## config.mk

```make
export PLATFORM = asap7
export DESIGN_NAME = if_id_stage
export DESIGN_NICKNAME = d
export VERILOG_FILES = /design/src/rtl/if_id_stage.sv
export SDC_FILE = /design/constraint.sdc
export NUM_CORES = 1
export LEC_CHECK = 0
export BUFFER_PORTS_ARGS = -buffer_cell BUFx2_ASAP7_75t_R
export CAP_MARGIN = 40
export CORE_ASPECT_RATIO = 0.9
export CORE_MARGIN = 2.5
export CORE_UTILIZATION = 30
export CORNER = WC
export CTS_BUF_LIST = BUFx4_ASAP7_75t_R
export CTS_CLUSTER_SIZE = 28
export DETAILED_ROUTE_END_ITERATION = 7
export GPL_TIMING_DRIVEN = 0
export PLACE_DENSITY = 0.53
export SYNTH_ARGS = -nofsm -noshare
export SYNTH_HDL_FRONTEND = slang
export SYNTH_SLANG_ARGS = --single-unit
```

## constraint.sdc

```tcl
# times in ps, capacitances in fF
create_clock -name clk_i -period 900 [get_ports clk_i]
set_clock_uncertainty 15 [all_clocks]
set_input_delay 90 -clock clk_i [delete_from_list [all_inputs] [get_ports clk_i]]
set_output_delay 90 -clock clk_i [all_outputs]
set_load 10 [all_outputs]
```

## src/rtl/if_id_stage.sv

```systemverilog
// IF/ID pipeline register: 1-cycle latency; stall_i holds, mem_stall_i freezes and defers flushes, flush_i bubbles.
// Optional saturating stall/flush performance counters under macro IF_ID_PERF_EN.
module if_id_stage #(
  parameter logic [31:0] NOP_INSTR = 32'h0000_0013,
  parameter logic [31:0] PC_RESET  = 32'h0000_0000,
  parameter int          CNT_W     = 16
) (
  input  logic             clk_i,
  input  logic             rst_i,
  input  logic             stall_i,
  input  logic             mem_stall_i,
  input  logic             flush_i,
  input  logic [31:0]      pc_i,
  input  logic [31:0]      instr_i,
  output logic [31:0]      pc_o,
  output logic [31:0]      instr_o,
  output logic             valid_o,
  output logic             flush_pend_o,
  output logic [CNT_W-1:0] stall_cnt_o,
  output logic [CNT_W-1:0] flush_cnt_o
);

  logic [31:0] pc_q, pc_d;
  logic [31:0] instr_q, instr_d;
  logic        valid_q, valid_d;
  logic        flush_pend_q, flush_pend_d;
  logic        do_flush;

  always_comb begin
    pc_d         = pc_q;
    instr_d      = instr_q;
    valid_d      = valid_q;
    flush_pend_d = flush_pend_q;
    do_flush     = 1'b0;
    if (mem_stall_i) begin
      // Frozen: remember any flush so it lands on the first unfrozen edge.
      flush_pend_d = flush_pend_q | flush_i;
    end else if (flush_i || flush_pend_q) begin
      pc_d         = PC_RESET;
      instr_d      = NOP_INSTR;
      valid_d      = 1'b0;
      flush_pend_d = 1'b0;
      do_flush     = 1'b1;
    end else if (!stall_i) begin
      pc_d    = pc_i;
      instr_d = instr_i;
      valid_d = 1'b1;
    end
  end

  always_ff @(posedge clk_i) begin
    if (rst_i) begin
      pc_q         <= PC_RESET;
      instr_q      <= NOP_INSTR;
      valid_q      <= 1'b0;
      flush_pend_q <= 1'b0;
    end else begin
      pc_q         <= pc_d;
      instr_q      <= instr_d;
      valid_q      <= valid_d;
      flush_pend_q <= flush_pend_d;
    end
  end

  assign pc_o         = pc_q;
  assign instr_o      = instr_q;
  assign valid_o      = valid_q;
  assign flush_pend_o = flush_pend_q;

`ifdef IF_ID_PERF_EN
  logic [CNT_W-1:0] stall_cnt_q, stall_cnt_d;
  logic [CNT_W-1:0] flush_cnt_q, flush_cnt_d;

  always_comb begin
    stall_cnt_d = stall_cnt_q;
    flush_cnt_d = flush_cnt_q;
    if ((stall_i || mem_stall_i) && (stall_cnt_q != {CNT_W{1'b1}}))
      stall_cnt_d = stall_cnt_q + 1'b1;
    if (do_flush && (flush_cnt_q != {CNT_W{1'b1}}))
      flush_cnt_d = flush_cnt_q + 1'b1;
  end

  always_ff @(posedge clk_i) begin
    if (rst_i) begin
      stall_cnt_q <= '0;
      flush_cnt_q <= '0;
    end else begin
      stall_cnt_q <= stall_cnt_d;
      flush_cnt_q <= flush_cnt_d;
    end
  end

  assign stall_cnt_o = stall_cnt_q;
  assign flush_cnt_o = flush_cnt_q;
`else
  logic unused_flush;
  assign unused_flush = do_flush;
  assign stall_cnt_o  = '0;
  assign flush_cnt_o  = '0;
`endif

endmodule

```

## Word-level counts from Yosys, hierarchy flattened

Index checks and enable logic that the tools add are counted.
Widths: inputs -> output; s select.

- Bits of input ports: 69
- Register bits: 66
- Output and inout port bits: 98

- Reduce and logical (&&, ||, !) cells: 3
- Eq/ne operators: 1
- Bitwise operators: 2
- Mux-type cells: 8

Operators by type and width:

| cell | number |
|---|---|
| $mux 32 | 4 |
| $mux 1 | 4 |
| $ne 2x1->1 const B | 1 |
| $reduce_and 2->1 | 1 |
| $reduce_bool 2->1 | 1 |
| $logic_or 1x1->1 | 1 |
| $not 1->1 | 1 |
| $or 1x1->1 | 1 |

## Logic depth before layout (Yosys ltp)

Gate-level depths: netlist of run 1.

- Word-level depth: 3
- Gate-level depth with buffers: 5
- Gate-level depth less buffers: 3

## Worst setup path after synthesis of run 1

No wires, ideal clock.

- Path type: flip-flop to flip-flop
- From: reg flush_pend_q (netlist: flush_pend_o)
- To: reg flush_pend_q (netlist: flush_pend_o)
- Period minus slack after synthesis: 350.8 ps
- Cell stages (with the launch flop): 5
- Arrival: 308.2 ps
- Required time: 857.4 ps
- Setup time: 27.6 ps
- Slack: 549.2 ps
- Path buffers: 2
- Cell sequence: DFFHQNx1 > BUFx3 > INVx1 > OA211x2 > BUFx2

- Word-level cells in the longest chain between the ends: 2
- Elaborated cells on any way between the ends: 4
- Those cells by class: mux: 1; bitwise: 1; reduce/logical: 2

Ends and longest elaborated chain:

| item | RTL line | text |
|---|---|---|
| start, declared | 26 | `logic flush_pend_q, flush_pend_d;` |
| start signal, assigned | 61 | `flush_pend_q <= flush_pend_d;` |
| $or 1x1->1 / $logic_or 1x1->1 (equally long branches) | 37, 38 |  |
| $mux 1 / $reduce_bool 2->1 (equally long branches) | -- |  |

Several ways; a longest one is shown, not always the timed one.
A chain may end at the register's enable or synchronous reset.

## Final worst setup path of run 1

- From: reg flush_pend_q (netlist: flush_pend_o)
- To: out flush_pend_o

RTL lines:

| item | RTL line | text |
|---|---|---|
| end, declared | 18 | `output logic flush_pend_o,` |

No word-level cell between the ends.

==> qor.yml, run 1 <==
period_needed_ps: 439
max-cap-violations: 0
synth_seq_cells: 66
post_cts_resized: 0
yosys-top-cells-area: "DFFHQNx1 30%, OA31x2 21%, AND4x1 20%"
grt.total_usage: 0.0598
max_freq_mhz: 2280
layout-drive-gt1-share: 0.552
synthCells: 488
die_y_um: 18.8
crit_type: "register to primary output"
setup_viol: 0
synth_simple_gate_area_share: 0.292
crit_path_top_delay_cell: "DFFHQNx1"
yosys_warnings: 1
cp-start-kind: "register"
grt_pass1_vias: 5037
combPwrFrac: 0.286
power_frac_seq: 0.449
vdd_drop_max_mv: 0.644
die_x_um: 20.3
p_leak_nw: 1080
clockBufferDepth: 2
fin_util: 0.382
clk_pin_slew_ps: 37
rsz0062_at_grt: "false"
drt-pass1-iter-count: 4
hold_viol: 0
synth_comb_area_leader: "simple AND/OR/NAND/NOR gates"
nFillCells: 1066
hold_buffers: 0
drt_iter0_drc: 48
tightest_slew_ps: 91.1
synth_top_cell_area_share: 0.303
viasPerCell: 6.50
seq_area_frac_synth: 0.303
hold_ws_ps: 40.2
cts_buffers: 9
grt_pass1_wl_um: 2810
die-area_um2: 382
antenna_left: 0
post-dp-hpwl_um: 1510
via_count: 4997
m4_length_um: 257
grt_start_max_net_pins: 12
status: "finished, final reports clean"
p_sw_uw: 56.3
postCtsSetupBuffers: 0
cts.sinks: 66
htreeDepth: 3
clkPwrFrac: 0.265
wl_m2_um: 702
crit_chain: "BUFx3, INVx1, BUFx2"
core_area_um2: 206
powerDensity_nw_per_um2: 2020
post-route-period-util: 0.488
cts_tree: "built"
syn2layout_area_growth_pct: 24.3
crit_fanout: 10
dp_slack_ps: 536
synth_area_leader_cell: "DFFHQNx1"
slew_viol_final: 0
seqCellArea_um2: 19.2
num_antenna_cells: 0
nets: 733
initial_core_util: 0.308
synthAdderAreaFrac: 0
crit_arrival_ps: 334
portBuffers: 134
multiInputGateArea_um2: 32.9
worstPathRequired_ps: 795
setup_slack_ps: 461
clk_latency_ps: 92
ios: 167
synth-xor-area-share: 0
tns_ps: 0
p_int_uw: 102
gr-total-overflow: 0
drc: 0
syn_area_um2: 63.5
min_path_type: "primary input to register"
wl_m3_um: 795
maxSlewHeadroom: 0.715
gp_congestion: 0.524
ctsRootBufferMaster: "BUFx4"
synth.distinct_cells: 17
drt-total-wl_um: 1900
max_stage_delay_ps: 100
drt-wirelength-per-cell_um: 2.47
syn_area_per_cell_um2: 0.130
rows: 50
cp-end-kind: "primary output"
swShare: 0.352
synth-compound-area-share: 0.226
==> state kept, by name, indices dropped and copies added (netlist names) <==
signal / count
instr_o: 32
pc_o: 32
flush_pend_o: 1
valid_o: 1
==> layout by cell type (no fill, tap or decap), drive strengths merged <==
cell,n
AND2,64
AND4,125
BUF,233
OAI21,3
NOR2,1
OA31,61
AO32,3
OA211,2
INV,78
TIELO,32
DFFHQN,66
AO21,1
==> path summary, 6_finish.rpt <==
check | startpoint | end | slack, ps | depth (start not counted)
setup / recovery | flush_pend_o | flush_pend_o | 461 | 3
hold / removal | pc_i[14] | pc_o[14] | 40 | 3
setup reg to reg | flush_pend_o | pc_o[15] | 557 | 4
hold reg to reg | instr_o[0] | instr_o[0] | 96 | 2
==> Yosys cell counts <==
cell	n
AND2x2	64
BUFx12f	7
BUFx3	5
INVx4	1
NOR2x2	1
TIELOx1	1
DFFHQNx1	66
BUFx2	75
AO21x1	1
BUFx4f	1
OA211x2	2
INVx1	70
AND4x1	125
BUFx6f	2
OA31x2	61
OAI21x1	3
AO32x1	3
==> area by class of cell <==
class                           instances  share of cell area
Buffer                                 90               0.103
Clock buffer                            9              0.0116
Clock inverter                          7             0.00591
Inverter                               71              0.0399
Multi-Input combinational cell        260               0.417
Sequential cell                        66               0.244
Tap cell                              100              0.0370
Tie cell                               32              0.0177
Timing Repair Buffer                  134               0.124
==> power groups by stage <==
stage | registers, mW | logic (mW) | clock network, mW
global route | 0.0717 | 0.0476 | 0.0459
finish | 0.0717 | 0.0457 | 0.0423
floorplan | 0.0743 | 0.0357 | 0
CTS | 0.0716 | 0.0458 | 0.0436
global placement | 0.0744 | 0.0455 | 0
detailed placement | 0.0744 | 0.0457 | 0
==> worst max-delay path: cells and delay by family (launching register included) <==
| family | cells | cell delay [ps] |
|---|---|---|
| buffers and inverters | 3 | 138 |
| DFF | 1 | 100 |
==> metal layers <==
metal / up-vias / global-route usage / part of all wire
M1: 2014 / - / -
M2: 2583 / 0.119 / 0.37
M3: 295 / 0.106 / 0.42
M4: 105 / 0.0442 / 0.14
M5: 0 / 0.0272 / 0.078
M6: 0 / 0 / 0
M7: - / 0 / 0
==> stage by stage <==
step	std cells	area, um^2	total power [mW]
after global placement	753	77.5	0.120
after CTS	769	78.9	0.161
after floorplan	519	64.8	0.110
after detailed placement	753	77.5	0.120
after global routing	769	78.9	0.165
final	769	78.9	0.160
==> cell families (layout without fill, tap and decap cells) <==
logic type      Yosys count  in the layout
compound gates           70             70
flops                    66             66
buf+inv                 161            311
other cells               1             32
simple gates            190            190
No activity file was read; power rests on OpenSTA's default activity.
==> inputs of run 2 (changes only) <==
Clock period 900 ps to 409 ps, I/O delays scaled along.
==> qor.yml, run 2 (synthesis gave the netlist of run 1 again) <==
powerDensity_nw_per_um2: 4290  # +110%
critical_path.top_delay_family: "buffers and inverters"
vdd_drop_max_mv: 1.42  # +120%
slew_viol_final: 0  # unchanged
ctsRootBufferMaster: "BUFx4"
antenna_left: 0  # unchanged
drt-total-wl_um: 1940  # +2.0%
wl_m3_um: 843  # +6.0%
m4_length_um: 251  # -2.3%
post-route-period-util: 0.927
htreeDepth: 3  # unchanged
maxSlewHeadroom: 0.725  # +0.0100
crit_arrival_ps: 323  # -11 ps
power_frac_seq: 0.439  # -0.010
period_needed_ps: 379
crit_path_top_delay_cell: "DFFHQNx1"
cts.sinks: 66  # unchanged
swShare: 0.352  # about the same
final_common_cell: "BUFx2"
seqCellArea_um2: 19.2  # unchanged
syn2layout_area_growth_pct: 31.7
cp_num_buf_inv: 3  # unchanged
ios: 167  # unchanged
p_leak_nw: 1140  # +5.7%
final_cell_mix: "272 x BUFx2, 125 x AND4x1, 70 x INVx1"
placedCellCount: 753  # unchanged
grt_pass1_wl_um: 2910  # +3.5%
ff2ff_path_depth: 4  # unchanged
grt_pass1_vias: 5319  # +5.6%
grt_start_max_net_pins: 12  # unchanged
hold_viol: 0  # unchanged
cp-end-kind: "primary output"
gr-total-overflow: 0  # unchanged
min_path_type: "primary input to register"
postCtsSetupBuffers: 0  # unchanged
nFillCells: 1073  # +0.66%
drc: 0  # unchanged
crit_type: "register to primary output"
rsz0062_at_grt: "false"
layout-drive-gt1-share: 0.591  # +0.0392
tightest_slew_ps: 87.9  # -3.21 ps
combPwrFrac: 0.301  # +0.015
nets: 797  # +8.7%
cts_buffers: 9  # unchanged
post-dp-hpwl_um: 1510  # unchanged
die_x_um: 20.3  # unchanged
p_sw_uw: 126  # +120%
die_y_um: 18.8  # unchanged
p_int_uw: 231  # +130%
max_stage_delay_ps: 100  # about the same
setup_viol: 0  # unchanged
hold_start: "flush_i"
drt_iter0_drc: 63  # +31%
viasPerCell: 6.39  # -1.6%
clockBufferDepth: 2  # unchanged
drt-pass1-iter-count: 3  # -1
crit_chain: "BUFx3, INVx1, BUFx3"
stdcell_count: 833  # +8.3%
die-area_um2: 382  # unchanged
max_freq_mhz: 2640
r2r_end: "pc_o[15]"
core_area_um2: 206  # unchanged
cts_tree: "built"
cp-start-kind: "register"
via_count: 5326  # +6.6%
holdPathStages: 3  # unchanged
portBuffers: 134  # unchanged
tns_ps: 0  # unchanged
crit_fanout: 10  # unchanged
r2r-start: "flush_pend_o"
gp_congestion: 0.524  # unchanged
worstPathRequired_ps: 353  # -442 ps
fin_util: 0.405  # +0.0227
cpMostUsedCell: "BUFx3"
clkPwrFrac: 0.260  # -0.005
grt.total_usage: 0.0610  # +0.00120
drt-wirelength-per-cell_um: 2.33  # -5.8%
clk_latency_ps: 92  # about the same
num_antenna_cells: 0  # unchanged
initial_core_util: 0.308  # unchanged
r2r_slack_ps: 65  # -492 ps
max-cap-violations: 0  # unchanged
status: "finished, final reports clean"
multiInputGateArea_um2: 32.9  # unchanged
wl_m2_um: 716  # +2.0%
rows: 50  # unchanged
clk_pin_slew_ps: 35  # -2 ps
min_to: "flush_pend_o"
run 2: cell types whose count changed in the layout (fill, tap and decap cells not counted), sizes merged:
cell / delta
BUF: +64
run 2: worst reg2reg max path, stage by stage (launching register included):
cell	delay (ps)
DFFHQNx1	99
BUFx4f	48
BUFx2	59
AND4x1	60
OA31x2	44
run 2: timing repair:
action,in CTS,in global routing
hold buffers,64,0
setup endpoints to repair,0,1
endpoints found under the hold margin,64,0
resized for setup,0,1
run 2: power groups by stage:
stage,clock network (mW),logic (mW),registers (mW)
2_1_floorplan,0,0.0778,0.163
3_3_place_gp,0,0.0990,0.164
3_5_place_dp,0,0.0995,0.164
4_1_cts,0.0960,0.108,0.157
5_1_grt,0.101,0.113,0.157
6_report,0.0934,0.108,0.157
run 2: per-stage QoR:
stage          setup WS (ps)  power [mW]  hold slack (ps)  instance area (um^2)
2_1_floorplan           58.2       0.241             68.1                  64.8
3_3_place_gp            65.6       0.262             94.9                  77.5
3_5_place_dp            64.0       0.263             94.9                  77.5
4_1_cts                 13.3       0.361             10.3                  83.5
5_1_grt                 11.6       0.371             7.73                  83.6
6_report                30.0       0.359             14.6                  83.6
run 2: how the worst max path moves through the flow:
| stage | start | end | slack (ps) | cells past startpoint |
|---|---|---|---|---|
| 4_1_cts | flush_pend_o | flush_pend_o | 13 | 3 |
| 5_1_grt | flush_pend_o | flush_pend_o | 12 | 3 |
| 2_1_floorplan | flush_pend_o | flush_pend_o | 58 | 4 |
| 6_report | flush_pend_o | flush_pend_o | 30 | 3 |
| 3_3_place_gp | flush_pend_o | pc_o[15] | 66 | 4 |
| 3_5_place_dp | flush_pend_o | pc_o[16] | 64 | 4 |
run 2: layer usage:
metal | vias to the layer above | GRT usage
M5 | 2 | 0.0238
M1 | 2142 | -
M2 | 2752 | 0.122
M4 | 106 | 0.0418
M7 | - | 0
M3 | 324 | 0.113
M6 | 0 | 0
run 2: area by class of cell:
cell class	instances	share of cell area
clock inverters	7	0.00558
well taps	100	0.0349
flip-flops and latches	66	0.230
tie cells	32	0.0168
inverters	71	0.0377
clock buffers	9	0.0110
repair buffers	198	0.173
plain buffers	90	0.0975
multi-input cells	260	0.393
==> inputs of run 3 (changes only) <==
Settings changed: PLACE_DENSITY 0.53 to 0.59.
==> qor.yml, run 3 (synthesis gave the netlist of run 1 again) <==
hold_viol: 0  # unchanged
num_antenna_cells: 0  # unchanged
vdd_drop_max_mv: 1.38  # -2.8%
slew_viol_final: 0  # unchanged
cts.sinks: 66  # unchanged
final_area_um2: 83.3  # -0.31%
final_cell_mix: "272 x BUFx2, 125 x AND4x1, 70 x INVx1"
nFillCells: 1051  # -2.1%
portBuffers: 134  # unchanged
ctsRootBufferMaster: "BUFx4"
nets: 796  # -0.13%
cp_num_buf_inv: 3  # unchanged
r2r_slack_ps: 63  # -2 ps
final_common_cell: "BUFx2"
maxSlewHeadroom: 0.721  # -0.00473
clk_latency_ps: 91  # -2 ps
cts_tree: "built"
die-area_um2: 382  # unchanged
cp-start-kind: "register"
min_path_type: "primary input to register"
hold_start: "instr_i[0]"
stdcell_count: 830  # -0.36%
ios: 167  # unchanged
via_count: 5298  # -0.53%
placedCellCount: 753  # unchanged
placed_area_um2: 77.5  # unchanged
drt-wirelength-per-cell_um: 2.34  # +0.46%
gr-total-overflow: 0  # unchanged
tightest_slew_ps: 89.4  # +1.51 ps
period_needed_ps: 386  # +6.65 ps
post-dp-hpwl_um: 1540  # +1.7%
rows: 50  # unchanged
rsz0062_at_grt: "false"
crit_path_top_delay_cell: "DFFHQNx1"
core_area_um2: 206  # unchanged
drt-total-wl_um: 1940  # +0.10%
tns_ps: 0  # unchanged
seqCellArea_um2: 19.2  # unchanged
syn2layout_area_growth_pct: 31.3
grt.total_usage: 0.0603  # -0.000703
crit_arrival_ps: 330  # +7 ps
status: "finished, final reports clean"
drc: 0  # unchanged
max_stage_delay_ps: 100  # about the same
cp-end-kind: "primary output"
htreeDepth: 3  # unchanged
die_y_um: 18.8  # unchanged
r2r-start: "flush_pend_o"
max_freq_mhz: 2590  # -1.7%
grt_pass1_vias: 5296  # -0.43%
clockBufferDepth: 2  # unchanged
worstPathRequired_ps: 353  # about the same
cts_buffers: 9  # unchanged
critical_path.top_delay_family: "buffers and inverters"
drt-pass1-iter-count: 2  # -1
initial_core_util: 0.308  # unchanged
grt_pass1_wl_um: 2870  # -1.2%
powerDensity_nw_per_um2: 4220  # -1.6%
setup_viol: 0  # unchanged
crit_fanout: 10  # unchanged
max-cap-violations: 0  # unchanged
crit_chain: "BUFx3, INVx1, BUFx2"
viasPerCell: 6.38  # -0.17%
gp_congestion: 0.529  # +0.86%
startpoint: "flush_pend_o"
antenna_left: 0  # unchanged
grt_start_max_net_pins: 11  # -1
drt_iter0_drc: 54  # -14%
layout-drive-gt1-share: 0.589  # -0.00168
multiInputGateArea_um2: 32.9  # unchanged
clk_pin_slew_ps: 33  # about the same
crit_type: "register to primary output"
die_x_um: 20.3  # unchanged
p_leak_nw: 1140  # -0.40%
post_cts_resized: 0  # unchanged
post-route-period-util: 0.943  # +0.0163
[run 3: cell count changes in the layout (fill, tap and decap cells not counted), sizes merged]
| cell | before | now |
|---|---|---|
| INV | 78 | 76 |
| BUF | 297 | 296 |
[run 3: power breakdown]
group	internal, mW	switching, mW
Combinational	0.0397	0.0669
Sequential	0.156	0.00131
Clock	0.0335	0.0531
Total	0.229	0.121
[run 3: per-layer routing]
metal / vias to the layer above / GRT usage / routed length [um]
M1: 2138 / - / -
M2: 2719 / 0.115 / 702
M3: 328 / 0.118 / 870
M4: 109 / 0.0379 / 229
M5: 2 / 0.0253 / 140
M6: 2 / 0 / 0
M7: - / 0 / 0
[run 3: cell type report]
| cell class | count | share of cell area |
|---|---|---|
| multi-input cells | 260 | 0.395 |
| flip-flops and latches | 66 | 0.231 |
| repair buffers | 197 | 0.172 |
| plain buffers | 90 | 0.0978 |
| inverters | 71 | 0.0378 |
| well taps | 100 | 0.0350 |
| tie cells | 32 | 0.0168 |
| clock buffers | 9 | 0.0110 |
| clock inverters | 5 | 0.00350 |
[run 3: metrics by stage]
stage	utilization	setup slack [ps]	power, mW	hold slack (ps)
global placement	0.376	63.2	0.262	94.9
detailed placement	0.376	61.9	0.263	95.1
CTS	0.403	13.0	0.355	0.498
finish	0.404	23.4	0.352	5.89
floorplan	-	58.2	0.241	68.1
global route	0.404	3.20	0.364	1.38
[run 3: worst paths after layout]
kind	cells after the start	endpoint
max	3	flush_pend_o
min	4	instr_o[0]
max reg2reg	4	pc_o[15]
min reg2reg	2	instr_o[4]
[run 3: timing repair]
item	in CTS	in global routing
endpoints found under the hold margin	62	1
hold buffers	62	1
setup buffers	0	0
[run 3: tightest hold or removal path, stage by stage]
cell	delay [ps]
BUFx2	23
INVx1	11
AND4x1	46
OAI21x1	14
